<file path="src/rtl/id_to_ex_register.sv">
// ID/EX pipeline register: captures decoded operands/controls, turns
// stall or flush into a bubble, and counts inserted bubbles (saturating).
module id_to_ex_register #(
  parameter int unsigned CNT_WIDTH = 16
) (
  input  logic                 clk_i,
  input  logic                 rst_i,
  input  logic                 stall_ctrl_i,
  input  logic                 flush_ctrl_i,
  input  logic                 cnt_clr_i,
  input  logic [31:0]          pc_plus4_i,
  input  logic [31:0]          rs_data_i,
  input  logic [31:0]          rt_data_i,
  input  logic [31:0]          immed_i,
  input  logic [4:0]           rs_addr_i,
  input  logic [4:0]           rt_addr_i,
  input  logic [4:0]           rd_addr_i,
  input  logic                 reg_dst_ctrl_i,
  input  logic                 reg_write_ctrl_i,
  input  logic                 mem_read_ctrl_i,
  input  logic                 mem_write_ctrl_i,
  input  logic                 mem_to_reg_ctrl_i,
  input  logic                 alu_src_ctrl_i,
  input  logic [2:0]           alu_op_ctrl_i,
  output logic [31:0]          pc_plus4_o,
  output logic [31:0]          rs_data_o,
  output logic [31:0]          rt_data_o,
  output logic [31:0]          immed_o,
  output logic [4:0]           rs_addr_o,
  output logic [4:0]           rt_addr_o,
  output logic [4:0]           reg_write_addr_o,
  output logic                 reg_write_ctrl_o,
  output logic                 mem_read_ctrl_o,
  output logic                 mem_write_ctrl_o,
  output logic                 mem_to_reg_ctrl_o,
  output logic                 alu_src_ctrl_o,
  output logic [2:0]           alu_op_ctrl_o,
  output logic                 valid_o,
  output logic [CNT_WIDTH-1:0] bubble_cnt_o
);

  localparam logic [CNT_WIDTH-1:0] CNT_MAX = '1;

  logic [4:0] dest;
  logic       dest_is_zero;
  logic       bubble;

  // Destination select and bubble decode ahead of capture
  always_comb begin
    dest         = reg_dst_ctrl_i ? rd_addr_i : rt_addr_i;
    dest_is_zero = (dest == 5'd0);
    bubble       = stall_ctrl_i | flush_ctrl_i;
  end

  // Pipeline capture: data always advances, controls squashed on a bubble
  always_ff @(posedge clk_i or posedge rst_i) begin
    if (rst_i) begin
      pc_plus4_o        <= '0;
      rs_data_o         <= '0;
      rt_data_o         <= '0;
      immed_o           <= '0;
      rs_addr_o         <= '0;
      rt_addr_o         <= '0;
      reg_write_addr_o  <= '0;
      reg_write_ctrl_o  <= 1'b0;
      mem_read_ctrl_o   <= 1'b0;
      mem_write_ctrl_o  <= 1'b0;
      mem_to_reg_ctrl_o <= 1'b0;
      alu_src_ctrl_o    <= 1'b0;
      alu_op_ctrl_o     <= '0;
      valid_o           <= 1'b0;
    end else begin
      pc_plus4_o <= pc_plus4_i;
      rs_data_o  <= rs_data_i;
      rt_data_o  <= rt_data_i;
      immed_o    <= immed_i;
      rs_addr_o  <= rs_addr_i;
      rt_addr_o  <= rt_addr_i;
      if (bubble) begin
        reg_write_addr_o  <= '0;
        reg_write_ctrl_o  <= 1'b0;
        mem_read_ctrl_o   <= 1'b0;
        mem_write_ctrl_o  <= 1'b0;
        mem_to_reg_ctrl_o <= 1'b0;
        alu_src_ctrl_o    <= 1'b0;
        alu_op_ctrl_o     <= '0;
        valid_o           <= 1'b0;
      end else begin
        // Writes/loads targeting $0 are dropped so they never look like hazards
        reg_write_addr_o  <= dest;
        reg_write_ctrl_o  <= reg_write_ctrl_i & ~dest_is_zero;
        mem_read_ctrl_o   <= mem_read_ctrl_i & ~dest_is_zero;
        mem_write_ctrl_o  <= mem_write_ctrl_i;
        mem_to_reg_ctrl_o <= mem_to_reg_ctrl_i;
        alu_src_ctrl_o    <= alu_src_ctrl_i;
        alu_op_ctrl_o     <= alu_op_ctrl_i;
        valid_o           <= 1'b1;
      end
    end
  end

  // Saturating bubble counter; clear wins over a concurrent bubble
  always_ff @(posedge clk_i or posedge rst_i) begin
    if (rst_i) begin
      bubble_cnt_o <= '0;
    end else if (cnt_clr_i) begin
      bubble_cnt_o <= '0;
    end else if (bubble && (bubble_cnt_o != CNT_MAX)) begin
      bubble_cnt_o <= bubble_cnt_o + CNT_WIDTH'(1);
    end
  end

endmodule

</file>
<file path="config.mk">
export PLATFORM = ihp-sg13g2
export DESIGN_NAME = id_to_ex_register
export DESIGN_NICKNAME = d
export VERILOG_FILES = /design/src/rtl/id_to_ex_register.sv
export SDC_FILE = /design/constraint.sdc
export NUM_CORES = 1
export LEC_CHECK = 0
export ABC_CLOCK_PERIOD_IN_PS = 4370
export BUFFER_PORTS_ARGS = -buffer_cell sg13g2_buf_4
export CELL_PAD_IN_SITES_DETAIL_PLACEMENT = 0
export CELL_PAD_IN_SITES_GLOBAL_PLACEMENT = 2
export CORE_MARGIN = 20
export CORE_UTILIZATION = 30
export DETAILED_ROUTE_END_ITERATION = 8
export PLACE_DENSITY_LB_ADDON = 0.1
export SLEW_MARGIN = 25
export SYNTH_ARGS = -nofsm -noshare
export SYNTH_HDL_FRONTEND = slang
export SYNTH_SLANG_ARGS = --single-unit
</file>
<file path="constraint.sdc">
create_clock -name clk_i -period 4.37 [get_ports clk_i]
set_clock_uncertainty 0.15 [all_clocks]
set_input_delay 0.437 -clock clk_i [delete_from_list [all_inputs] [get_ports clk_i]]
set_output_delay 0.437 -clock clk_i [all_outputs]
set_load 0.05 [all_outputs]
</file>
# Word-level counts from Yosys, hierarchy flattened
# Cells that the tools add are included.
dict set report op_classes {
  n_addsub 1
  eq_ne 1
  n_mux 11
  bitwise 4
  reduce_logical 3
}
# op count
set ops {}
lappend ops {{$mux W16} 2}
lappend ops {{$add A16 B1 Y16 const B} 1}
lappend ops {{$ne A16 B16 Y1 const B} 1}
lappend ops {{$mux W5} 2}
lappend ops {{$mux W1} 6}
lappend ops {{$logic_not A5 Y1} 1}
lappend ops {{$mux W3} 1}
lappend ops {{$and A1 B1 Y1} 2}
lappend ops {{$reduce_bool A2 Y1} 1}
lappend ops {{$logic_and A1 B1 Y1} 1}
lappend ops {{$not A1 Y1} 1}
lappend ops {{$or A1 B1 Y1} 1}
dict set report word_totals {
  reg_bits 168
  in_bits 157
}

# Longest topological paths before layout
# Gate-level depths: netlist of the first run.
dict set report depth {
  depth_word 5
  mapped_depth 6
  ltp_nobuf 5
}

# Worst setup path after synthesis of the first run
# No wires, ideal clock.
dict set report synth_path {
  path_type {flip-flop to flip-flop}
  start {register bubble_cnt_o[5]}
  end {register bubble_cnt_o[12]}
  setup_time_ns 0.118
  arrival_ns 1.245
  required_time_ns 4.102
  setup_slack_ns 2.857
  stages_incl_launch_ff 5
  path_buffers 0
  period_less_slack_ns 1.513
  cell_sequence {dfrbpq_1 > nand3_1 > nor4_2 > nand4_1 > mux2_1}
}
dict set report synth_between {
  elab_chain_cells 3
  word_cells_on_any_way 6
  cone_classes {add/sub (1); eq/ne (1); mux (2); reduce/logical (2)}
}
# item line_no
set synth_rtl {}
lappend synth_rtl {{start, declared} 39} ;# output logic [CNT_WIDTH-1:0] bubble_cnt_o
lappend synth_rtl {{start signal, assigned} 109} ;# bubble_cnt_o <= bubble_cnt_o + CNT_WIDTH'(1);
lappend synth_rtl {{$add A16 B1 Y16 / $ne A16 B16 Y1 (equally long branches)} {109, 108}}
lappend synth_rtl {{$mux W16 / $logic_and A1 B1 Y1 (equally long branches)} 108} ;# end else if (bubble && (bubble_cnt_o != CNT_MAX)) begin
lappend synth_rtl {{$mux W16 / $reduce_bool A2 Y1 (equally long branches)} n/a}
# Parallel ways exist; a longest one is shown, timed or not. The select of a mux whose other input is x is not followed.
# A chain may end at the register's enable or synchronous reset.

==> reports/results.txt, run 1 <==
The horizontal die dimension is 216 um, and the count of pins on the block boundary is 325. The tools report the cell at the root of the clock tree as sg13g2_buf_8. The transition time at the pin with the least slew margin is 0.390 ns, and the final period demand of the worst path is 1.74 ns. For this run, the detailed router's first-pass iteration total came to 4. The highest cell delay on the worst timing path works out to 0.25 ns.

Of all nets on the critical path, the largest fanout is 8. The worst-path cell with the longest stage delay is sg13g2_buf_1. The antenna cell count is 0. The kind of end point of the critical path was an asynchronous set/reset pin. In this run the worst hold path is classified as in -> reg.

Detailed placement ended at an HPWL of 22700 um. Counting the fill cells in the layout gives 1374. The number of different library cells in the post-synthesis netlist is 22, and the number of endpoints with negative hold slack in the final report is 0.

The longest clock path from root to sink contains 3 buffers. The run gives 98 um as the Metal4 wire length. The ratio of cells with drive above 1 in the final layout is 0.453. The post-CTS setup repair buffer count was 0. The final standard cell count with taps included and fillers excluded is 827, and the global-route wire length before repair is 42900 um. Number of buffers created by CTS: 49.

The congestion estimate from routability-driven global placement came to 0.644. The largest net degree at the start of global routing is 17. The sequential cell area was 8230 um2. The number of input and output port buffers inserted was 324. The cell count after synthesis came out at 282.

The run gives 0 as the well-tap cell count. The number of global-route vias before repair was 4663; the mapped cell area was 9320 um2. The detailed router placed 4274 vias in this run. Final-layout setup total negative slack: 0 ns. The final reports fail on fanout limit.

The tools report the area of the core as 29900 um2. The total congestion overflow is 0. After synthesis the netlist holds a flip-flop and latch count of 168. Data required time of the critical path: 4.41 ns. The signal on the critical path passes through buf_4, inv_1, buf_1, buf_1, buf_1, buf_1, buf_1. The logs give 0.602 for the final cell utilization of the core and 1 for the number of max-fanout violations in the final report. The tools report the total number of yosys warnings as 1. At the worst endpoint, the arrival time is 1.78 ns. Setup repair after global routing left no endpoint under its margin.

Type of origin of the critical path: an input port. Gates resized during post-CTS repair numbered 0. Timing would allow up to 574 MHz. The run finished, with violations left. The run gives 634 as the number of placed instances, taps included. The synthesized area per cell was 33.1 um2; the signed area change from the synthesized netlist to the final layout was 93.0%. Wire segments on Metal3 add up to 13400 um in the final route.

The clock net in this run drives a total of 168 sinks. The effective utilization at floorplan was 0.312. The tightest slew margin relative to the limit was 0.844; the floorplan row count was 45.

Setup violations remaining at the end of the flow were counted as 0. The tools report the footprint of the multi-input gates as 1010 um2. For this block, the initial DRC count from the detailed router was 165.

The tools report the wire length after detailed routing as 30200 um. The clock transition at the register clock pins on the worst setup and hold paths after CTS is 0.03 ns, and the CTS H-tree depth is 5. The number of nets at the end of the flow was 978. The tool flagged a number of max-cap violations equal to 0. VDD sags by at most 2.95 mV. TritonCTS built the clock tree. The fraction of the yosys area taken by sequential cells was 0.883; the leakage power figure was 0.965 uW. For the final-report max-slew violation count, the log shows 0. Routed length per placed instance: 36.6 um. The total global routing track utilization is 0.0860, and the count of unresolved DRC violations after routing is 0. Among the stages of the critical path, the cell type that occurs most often is sg13g2_buf_1. The floorplan step defined a die boundary enclosing 46800 um2. The power density relative to cell area was 229 nW/um2. The detail route stage leaves a number of antenna-violating nets equal to 0. The number of antenna violations at the first check in global routing was 0; the vias per cell was 5.17. The latest clock arrival within the worst-skew pair came out at 0.37 ns.

For this block, wires on Metal2 add up to 16700 um. Chip height: 216 um. The final period utilization works out to 0.398. The critical path start-end classification was in -> async. The net count of the mapped netlist came out at 439.
path summary, 6_finish.rpt:
check                                startpoint  slack, ns  cells past startpoint                to
worst min register to register  bubble_cnt_o[3]       0.19                      2   bubble_cnt_o[3]
max in group clk_i              bubble_cnt_o[5]       2.83                      4  bubble_cnt_o[12]
worst min-delay path               rt_data_i[2]       0.01                      1      rt_data_o[2]
worst max-delay path                      rst_i       2.63                      7       immed_o[31]
min in group asynchronous                 rst_i       0.24                      2     rt_data_o[17]
worst max register to register  bubble_cnt_o[5]       2.83                      4  bubble_cnt_o[12]
timing repair:
item,CTS,global route
endpoints found under the setup margin,0,0
endpoints found under the hold margin,130,6
hold buffers,130,6
stage by stage:
step	hold WS (ns)	worst slack, ns	total power, uW	cell area (um2)
after floorplan	0.277	0.719	2290	9320
after global placement	0.173	2.24	2460	14200
after detailed placement	0.181	2.20	2460	14200
after CTS	0.000110	2.59	4130	17900
after global routing	0.000880	2.46	4240	18000
final	0.0145	2.63	4130	18000
synth_stat cells (all sizes together):
cell	number	area, um2
dfrbpq	168	8230
a21oi	16	145
inv	9	50.8
nor2	9	65.3
and2	8	72.6
nand2	8	58.1
nand3	8	72.6
nor3	8	72.6
nor4	7	87.1
mux2	6	109
nand2b	6	54.4
nor2b	6	54.4
buf	5	38.1
nand4	4	43.5
a221oi	3	43.5
and3	3	38.1
and4	3	43.5
o21ai	3	27.2
or2	2	18.1
cell usage in the layout (no fill, tap or decap), types with 2 or more instances in the layout:
| master | Yosys | routed |
|---|---|---|
| sg13g2_and2_1 | 8 | 8 |
| sg13g2_nand3_1 | 8 | 8 |
| sg13g2_nor2_1 | 9 | 9 |
| sg13g2_buf_4 | 0 | 324 |
| sg13g2_and3_1 | 3 | 3 |
| sg13g2_buf_16 | 0 | 16 |
| sg13g2_a221oi_1 | 3 | 3 |
| sg13g2_nor4_1 | 6 | 6 |
| sg13g2_inv_1 | 8 | 16 |
| sg13g2_dfrbpq_1 | 168 | 168 |
| sg13g2_buf_8 | 0 | 33 |
| sg13g2_nor2b_1 | 6 | 6 |
| sg13g2_nand4_1 | 4 | 4 |
| sg13g2_o21ai_1 | 3 | 3 |
| sg13g2_a21oi_1 | 16 | 16 |
| sg13g2_nand2_1 | 8 | 8 |
| sg13g2_nand2b_1 | 6 | 6 |
| sg13g2_nor3_1 | 8 | 8 |
| sg13g2_or2_1 | 2 | 2 |
| sg13g2_and4_1 | 3 | 3 |
| sg13g2_mux2_1 | 6 | 6 |
| sg13g2_dlygate4sd3_1 | 0 | 136 |
| sg13g2_buf_1 | 4 | 33 |
layer usage:
metal | global-route usage | part of all wire | vias up
Metal3 | 0.135 | 0.44 | 28
Metal1 | - | - | 2183
Metal5 | 0 | 0 | -
Metal2 | 0.218 | 0.55 | 2063
Metal4 | 0 | 0.0032 | 0
state kept, by name (all words and copies together), names as in the netlist, 5 cells and up:
| signal | flops |
|---|---|
| bubble_cnt_o | 16 |
| rt_data_o | 32 |
| pc_plus4_o | 32 |
| rs_addr_o | 5 |
| reg_write_addr_o | 5 |
| rt_addr_o | 5 |
| immed_o | 32 |
| rs_data_o | 32 |
cell families (layout without fill, tap and decap cells):
kind of cell,Yosys count,in the layout,share of synthesized area
and+or+nand+nor,72,72,0.0730
AOI/OAI and AO/OA,22,22,0.0232
DFF,168,168,0.883
buffers and inverters,14,559,0.00953
muxes,6,6,0.0117
cell type report:
| cell class | count | share of cell area |
|---|---|---|
| sequential | 168 | 0.457 |
| inverter | 9 | 0.00282 |
| clock inverter | 8 | 0.00242 |
| clock buffer | 49 | 0.0836 |
| timing repair buffer | 493 | 0.398 |
| multi-input combinational | 100 | 0.0559 |
report_power, final:
group,switching [uW],internal (uW),total [uW]
Sequential,16.5,2110,2120
Clock,502,1090,1590
Combinational,205,205,410
worst max-delay path: cells and delay by family:
| family | cells | cell delay (ns) |
|---|---|---|
| buf+inv | 7 | 1.34 |
Note: power is estimated with default switching activity, not from simulation.
==> inputs of run 2 (changes only) <==
--- a/config.mk
+++ b/config.mk
@@ -5,12 +5,13 @@
 export SDC_FILE = /design/constraint.sdc
 export NUM_CORES = 1
 export LEC_CHECK = 0
-export ABC_CLOCK_PERIOD_IN_PS = 4370
+export ABC_AREA = 1
+export ABC_CLOCK_PERIOD_IN_PS = 1630
 export BUFFER_PORTS_ARGS = -buffer_cell sg13g2_buf_4
 export CELL_PAD_IN_SITES_DETAIL_PLACEMENT = 0
 export CELL_PAD_IN_SITES_GLOBAL_PLACEMENT = 2
 export CORE_MARGIN = 20
-export CORE_UTILIZATION = 30
+export CORE_UTILIZATION = 29
 export DETAILED_ROUTE_END_ITERATION = 8
 export PLACE_DENSITY_LB_ADDON = 0.1
 export SLEW_MARGIN = 25
==> constraint.sdc (replaced) <==
create_clock -name clk_i -period 1.63 [get_ports clk_i]
set_clock_uncertainty 0.15 [all_clocks]
set_input_delay 0.163 -clock clk_i [delete_from_list [all_inputs] [get_ports clk_i]]
set_output_delay 0.163 -clock clk_i [all_outputs]
set_load 0.05 [all_outputs]
==> reports/results.txt, run 2 <==
The run finished, with violations left. The checks that failed: fanout limit, setup timing. Detailed-route via count: 4370. The transition time at the pin with the least slew margin was 0.231 ns; the number of different library cells in the post-synthesis netlist was 17. The kind of end point of the critical path is a register. The cell at the root of the clock tree is sg13g2_buf_8.

The worst register-to-register path has a setup slack of -0.02 ns. Once detail routing completed, the nets flagged for antenna violations numbered 0. The worst setup path is launched from a register.

Using the TritonRoute via totals, the vias-per-cell ratio works out to 4.82. The tools report the fraction of the yosys area taken by sequential cells as 0.876. The largest voltage drop on the vdd net is 4.95 mV. Wire segments on Metal4 add up to 290 um in the final route. The mapped cell area was 9390 um2; the chip height was 220 um.

The library cell used most frequently in the layout, excluding fill and tap cells, is sg13g2_buf_4. The leakage power figure came out at 1.01 uW. The worst path needs 1.65 ns of the cycle, external delays included. The design draws 11100 uW.

Along the worst path, the maximum fanout reaches 5. The tools report the final instance area as 18700 um2. sg13g2_dfrbpq_1 takes more of the synthesized area than any other cell. By area the synthesized netlist is led by sg13g2_dfrbpq_1 (88%), sg13g2_nand2_1 (2.6%), sg13g2_nor2_1 (1.7%), sg13g2_nand3_1 (1.5%), sg13g2_nor3_1 (1.4%). The effective utilization at floorplan is 0.301. The number of antenna violations at the first check in global routing was 0; the global-route wire length before repair was 43600 um. The worst-case setup margin in the final layout was -0.0160 ns. The number of antenna diodes in the final layout is 0.

After global routing the overflow that remains totals 0. Dividing the detail-routed wire length by the instance count gives 33.9 um. Total number of yosys warnings: 1. The clock tree synthesis step divided the H-tree into 5 levels.

The timing-limited maximum frequency was 608 MHz. The floorplan step defined a die boundary enclosing 48400 um2. In the layout the commonest cells are sg13g2_buf_4 (325), sg13g2_dfrbpq_1 (164), sg13g2_dlygate4sd3_1 (157). The tools report the wire length on Metal2 as 16600 um. The first detailed-routing pass ran for 4 iterations. The tightest slew margin relative to the limit is 0.908. After clock tree synthesis, the clock-pin slew on the worst setup and hold paths is 0.03 ns. After the first detailed-routing iteration, the DRC count stood at 125. The number of input and output port buffers inserted is 324, and the signed area change from the synthesized netlist to the final layout is 98.6%. Counting flops and latches in the post-synthesis netlist gives 168. Summed over all nets, the half-perimeter wirelength after detailed placement is 23400 um. Data arrives at the worst endpoint at 1.75 ns. A synthesized cell averages 30.2 um2. At the later pin of the worst-skew pair, clock insertion delay measures 0.37 ns.

The number of max-fanout violations in the final report was 1. In this run the power density over the cells is 596 nW/um2. Summed over all layers, the routed wires come to 30800 um.

The largest net degree at the start of global routing was 17. Max-cap violations in this run came to 0. In the synthesized netlist, the number of instances is 311.

The congestion estimate from routability-driven global placement came to 0.616. The area of the core came out at 31200 um2. The tools report the number of endpoints with negative hold slack in the final report as 0.

After detailed routing, the number of remaining DRC violations is 0. The total global routing track utilization came out at 0.0842. The clock drives 168 sinks. The final-layout setup total negative slack came out at -0.0876 ns.

Setup repair after global routing could not meet its margin everywhere. The share of Yosys cell area claimed by the top area cell type was 0.876. The floorplan step set the die width to 220 um. The final-report max-slew violation count was 0. The top flip-flop cell by instance count after synthesis was sg13g2_dfrbpq_1.

By count the netlist is led by sg13g2_dfrbpq_1 (168), sg13g2_nand2_1 (33), sg13g2_nor2_1 (22), sg13g2_inv_1 (20), sg13g2_nand3_1 (16). For the number of nets at the end of the flow, the log shows 1057. STA puts the critical path data required time at 1.73 ns.

The net count of the mapped netlist was 468. The path class of the tightest hold or removal check is in -> reg. In this run the cell area measured after placement is 14500 um2. For this design the top-level I/O count stands at 325.

Final hold analysis gives a worst-case slack of 0.00378 ns. Final period utilization: 1.01. The design received a total of 0 well taps at floorplan.

The ratio of cells with drive above 1 in the final layout works out to 0.434. By instance count, the leading cell after synthesis is sg13g2_dfrbpq_1. Setup violation total in the final timing report: 11. TritonCTS built the clock tree.

The clock passes through at most 3 buffers. The critical path is of the reg -> reg type. The run gives 46 as the floorplan row count. Number of buffers created by CTS: 49.

The number of global-route vias before repair was 4902. In the detailed route, the total length drawn on Metal3 is 13900 um.
-- run 2: changes by cell type after synthesis, moves of 5 or more --
cell / before / now
sg13g2_nand2_1: 8 / 33
sg13g2_a21oi_1: 16 / 2
sg13g2_nor2_1: 9 / 22
sg13g2_inv_1: 8 / 20
sg13g2_and2_1: 8 / 0
sg13g2_nand3_1: 8 / 16
sg13g2_nor3_1: 8 / 15
sg13g2_mux2_1: 6 / 0
sg13g2_nor4_1: 6 / 1
-- run 2: path summary, 6_finish.rpt --
path / endpoint / start / cells after the start
max: bubble_cnt_o[10] / bubble_cnt_o[0] / 13
min: bubble_cnt_o[0] / stall_ctrl_i / 5
max reg2reg: bubble_cnt_o[10] / bubble_cnt_o[0] / 13
min reg2reg: bubble_cnt_o[15] / bubble_cnt_o[15] / 2
max in group asynchronous: alu_src_ctrl_o / rst_i / 5
min in group asynchronous: rs_data_o[2] / rst_i / 4
-- run 2: report_power, final --
part,switching (uW),internal [uW]
clock network,1340,2920
logic,571,589
registers,41.6,5660
total,1950,9170
-- run 2: what timing repair did --
item / in CTS / in global routing
pin swaps: 1 / 1
hold endpoints to repair: 167 / 12
hold buffers: 151 / 6
gates resized for setup: 4 / 1
gates cloned: 0 / 0
setup buffers: 6 / 0
endpoints found under the setup margin: 15 / 16
-- run 2: per-layer routing --
metal,up-vias,share of wire,track usage
Metal1,2342,-,-
Metal2,1994,0.54,0.208
Metal3,32,0.45,0.135
Metal4,2,0.0094,0.00165
Metal5,-,0.00013,0
-- run 2: kinds of logic after synthesis --
kind of cell    count (synthesis)  share of synthesized area
compound gates                  8                    0.00773
buf+inv                        25                     0.0164
flops                         168                      0.876
simple gates                  110                     0.0995
-- run 2: layout make-up --
type / instances / area [um2]
fill: 1459 / 12600
timing repair buffer: 543 / 7730
inverter: 20 / 116
clock buffer: 49 / 1500
multi-input combinational: 118 / 1020
sequential: 168 / 8240
clock inverter: 8 / 43.5
-- run 2: through the flow --
stage | util | instances | setup WS (ns)
2_1_floorplan | - | 311 | -0.209
3_3_place_gp | 0.464 | 687 | -0.0115
3_5_place_dp | 0.464 | 687 | -0.0735
4_1_cts | 0.594 | 901 | -0.0164
5_1_grt | 0.598 | 906 | -0.177
6_report | 0.598 | 906 | -0.0160
-- run 2: worst max-delay path: stages (launching register included) --
cell	delay, ns
sg13g2_dfrbpq_2	0.19
sg13g2_nand2_2	0.06
sg13g2_nor3_2	0.09
sg13g2_nand4_1	0.13
sg13g2_buf_2	0.11
sg13g2_nor3_2	0.08
sg13g2_nand4_1	0.15
sg13g2_nor3_2	0.11
sg13g2_nand3_1	0.12
sg13g2_nand2_2	0.08
sg13g2_nand2_2	0.07
sg13g2_buf_2	0.11
sg13g2_nand2_1	0.04
sg13g2_nand2_1	0.05
==> inputs of run 3 (changes only) <==
--- a/config.mk
+++ b/config.mk
@@ -13,7 +13,7 @@
 export CORE_MARGIN = 20
 export CORE_UTILIZATION = 29
 export DETAILED_ROUTE_END_ITERATION = 8
-export PLACE_DENSITY_LB_ADDON = 0.1
+export PLACE_DENSITY_LB_ADDON = 0.2
 export SLEW_MARGIN = 25
 export SYNTH_ARGS = -nofsm -noshare
 export SYNTH_HDL_FRONTEND = slang
==> reports/results.txt, run 3 (synthesis results as in run 2) <==
The flow ran to the end, but the final reports show violations. The checks that failed: fanout limit, setup timing. The run gives -0.0342 ns as the worst-case setup margin in the final layout.

The most common cell type on the critical path was sg13g2_nor3_2. The number of antenna violations at the first check in global routing is 0. For the half-perimeter wire length after placement, the log shows 22900 um.

Compared with the post-synthesis result, the final layout area differs by 100%. The internal cell power was 9180 uW; the effective utilization at floorplan was 0.301. Leaving out fill and tap cells, the most frequent cells in the layout are sg13g2_buf_4 (324), sg13g2_dfrbpq_1 (164), sg13g2_dlygate4sd3_1 (155). The number of buffers and inverters on the critical path is 3. The largest net degree at the start of global routing was 17. The number of nets at the end of the flow is 1060, and the floorplan row count is 46.

In this run the register-to-register setup slack is -0.03 ns. The worst-case IR drop observed on VDD is 11.0 mV. The count of unresolved DRC violations after routing came out at 0. The number of endpoints with negative hold slack in the final report was 0.

0 antenna diodes ended up in the layout. The critical path arrival came out at 1.76 ns. For the detailed-route via count, the log shows 4497.

For hold timing, the worst endpoint is mem_read_ctrl_o. The run gives 13 as the setup violation total in the final timing report. The tools report the DRC violation total after the first TritonRoute iteration as 139. The die covers 48400 um2. Once layout is done, the placed cells without fillers occupy 18800 um2. Along the worst path, the maximum fanout reaches 8. The later pin in the worst-skew pair is clocked with a latency of 0.37 ns.

The placed cell area is 14500 um2. The run gives 0.386 as the clock network power share. The clock transition at the register clock pins on the worst setup and hold paths after CTS works out to 0.03 ns. The worst-path cell with the longest stage delay was sg13g2_dfrbpq_2. For the final cell utilization of the core, the log shows 0.603. Most common library cell in the layout ignoring fill and taps: sg13g2_buf_4. The run gives 11200 uW as the overall power consumption. From bottom edge to top edge, the die measures 220 um. The detail route stage leaves a number of antenna-violating nets equal to 0. The tightest slew margin relative to the limit is 0.903.

The switching part of the total power is 0.180. The signal on the critical path passes through inv_1, nor3_2, nand4_1, nor3_2, nand4_1, nor3_2, nand3_1, nand2_2, buf_8, buf_16, nand3_1, nand2_2. The tools report the leakage power figure as 1.02 uW. The horizontal die dimension is 220 um, and the cell count of the worst hold path is 5. The kind of end point of the critical path is a register.

Counting cells, the worst reg-to-reg path comes to 12. The logs give 5068 for the number of global-route vias before repair and 0 for the well-tap cell count. On the critical path the largest part of the delay comes from simple AND/OR/NAND/NOR gates. Wires add up to 31700 um. The area of the core is 31200 um2. STA classifies the critical path startpoint as a register. At the end of routability-driven placement, the weighted congestion stood at 0.622. The total global routing track utilization came out at 0.0866.

The sink count of the clock tree was 168. The ratio of cells with drive above 1 in the final layout works out to 0.448. The worst hold path belongs to the class in -> reg. The destination of the worst register-to-register timing path was bubble_cnt_o[4].

TritonCTS built the clock tree. The setup path with the least slack is of type reg -> reg. The tightest hold path in the finished design has a slack of 0.0355 ns. Power density relative to cell area: 595 nW/um2. The highest cell delay on the worst timing path is 0.18 ns, and the number of input and output port buffers inserted is 324. For the number of max-fanout violations in the final report, the log shows 1.

The first detailed-routing pass ran for 4 iterations. Setup total negative slack on the finished layout was measured at -0.189 ns. The net switching power is 2020 uW. The run gives 0.105 as the proportion of power drawn by combinational gates. Final period demand of the worst path: 1.66 ns. For this run the aggregate overflow at the end of global routing stands at 0. Global-route wire length before repair: 45000 um. The CTS H-tree depth was 5; the vias per cell was 4.95. The data required time of the critical path was 1.73 ns. The worst-case clock buffer depth was 3. The startpoint of the most critical hold path is rd_addr_i[0]. Setup repair after global routing could not meet its margin everywhere. The final-report max-slew violation count was 0. After detailed routing, the average wire length per cell comes to 34.9 um.

The logs give 325 for the count of pins on the block boundary and 49 for the number of buffers created by CTS. The cell at the root of the clock tree was sg13g2_buf_8. The startpoint of the worst register-to-register path is bubble_cnt_o[2]. The transition time at the pin with the least slew margin was 0.243 ns.

Final period utilization: 1.02. The timing-limited maximum frequency came out at 601 MHz. The max-cap violation count was 0; the sequential power share was 0.509.
## run 3: changes by cell type in the layout (fill, tap and decap cells not counted)
cell,previous run,this run
sg13g2_inv_1,26,27
sg13g2_dlygate4sd3_1,157,155
sg13g2_buf_16,16,18
sg13g2_nand2_2,4,16
sg13g2_buf_2,5,3
sg13g2_buf_4,325,324
sg13g2_inv_2,1,0
sg13g2_buf_1,56,59
sg13g2_nor2_2,0,1
sg13g2_nor2_1,22,21
sg13g2_nand2_1,32,20
sg13g2_buf_8,33,36
## run 3: repair_timing
action | CTS | global route
pin swaps | 0 | 10
hold endpoints to repair | 158 | 8
setup endpoints to repair | 15 | 16
resized for setup | 0 | 22
hold buffers | 151 | 4
setup buffers | 14 | 4
## run 3: cell type report
type	instances	area (um2)
fill	1407	12400
sequential	168	8240
timing repair buffer	546	7850
clock buffer	49	1500
multi-input combinational	118	1070
inverter	20	114
clock inverter	8	43.5
## run 3: worst max path at each step
stage | startpoint | to | slack [ns] | cells past startpoint
3_3_place_gp | bubble_cnt_o[2] | bubble_cnt_o[2] | 0.02 | 12
4_1_cts | bubble_cnt_o[2] | bubble_cnt_o[1] | -0.02 | 12
5_1_grt | bubble_cnt_o[0] | bubble_cnt_o[1] | -0.19 | 12
2_1_floorplan | bubble_cnt_o[0] | bubble_cnt_o[10] | -0.21 | 12
3_5_place_dp | bubble_cnt_o[2] | bubble_cnt_o[14] | -0.03 | 12
6_report | bubble_cnt_o[2] | bubble_cnt_o[4] | -0.03 | 12
## run 3: layer usage
layer | GRT usage | up-vias | routed length [um]
Metal5 | 0 | - | 0
Metal4 | 0.00128 | 0 | 205
Metal1 | - | 2337 | -
Metal2 | 0.207 | 2118 | 16400
Metal3 | 0.145 | 42 | 15100
## run 3: metrics by stage
| step | instances | setup slack [ns] |
|---|---|---|
| final | 909 | -0.0342 |
| after global routing | 909 | -0.193 |
| after CTS | 903 | -0.0205 |
| after detailed placement | 681 | -0.0347 |
| after global placement | 681 | 0.0184 |
| after floorplan | 311 | -0.209 |
## run 3: tightest hold or removal path: stages
cell and delay [ns]:
sg13g2_buf_4 0.06, sg13g2_nand2b_1 0.08, sg13g2_o21ai_1 0.05, sg13g2_nor2b_1 0.12, sg13g2_nor3_1 0.05
## run 3: power groups by stage
stage	clock network, uW	registers (uW)	logic (uW)
global route	4580	5710	1230
finish	4320	5700	1170
floorplan	0	6050	74.0
global placement	0	5730	903
CTS	4340	5700	1150
detailed placement	0	5730	905
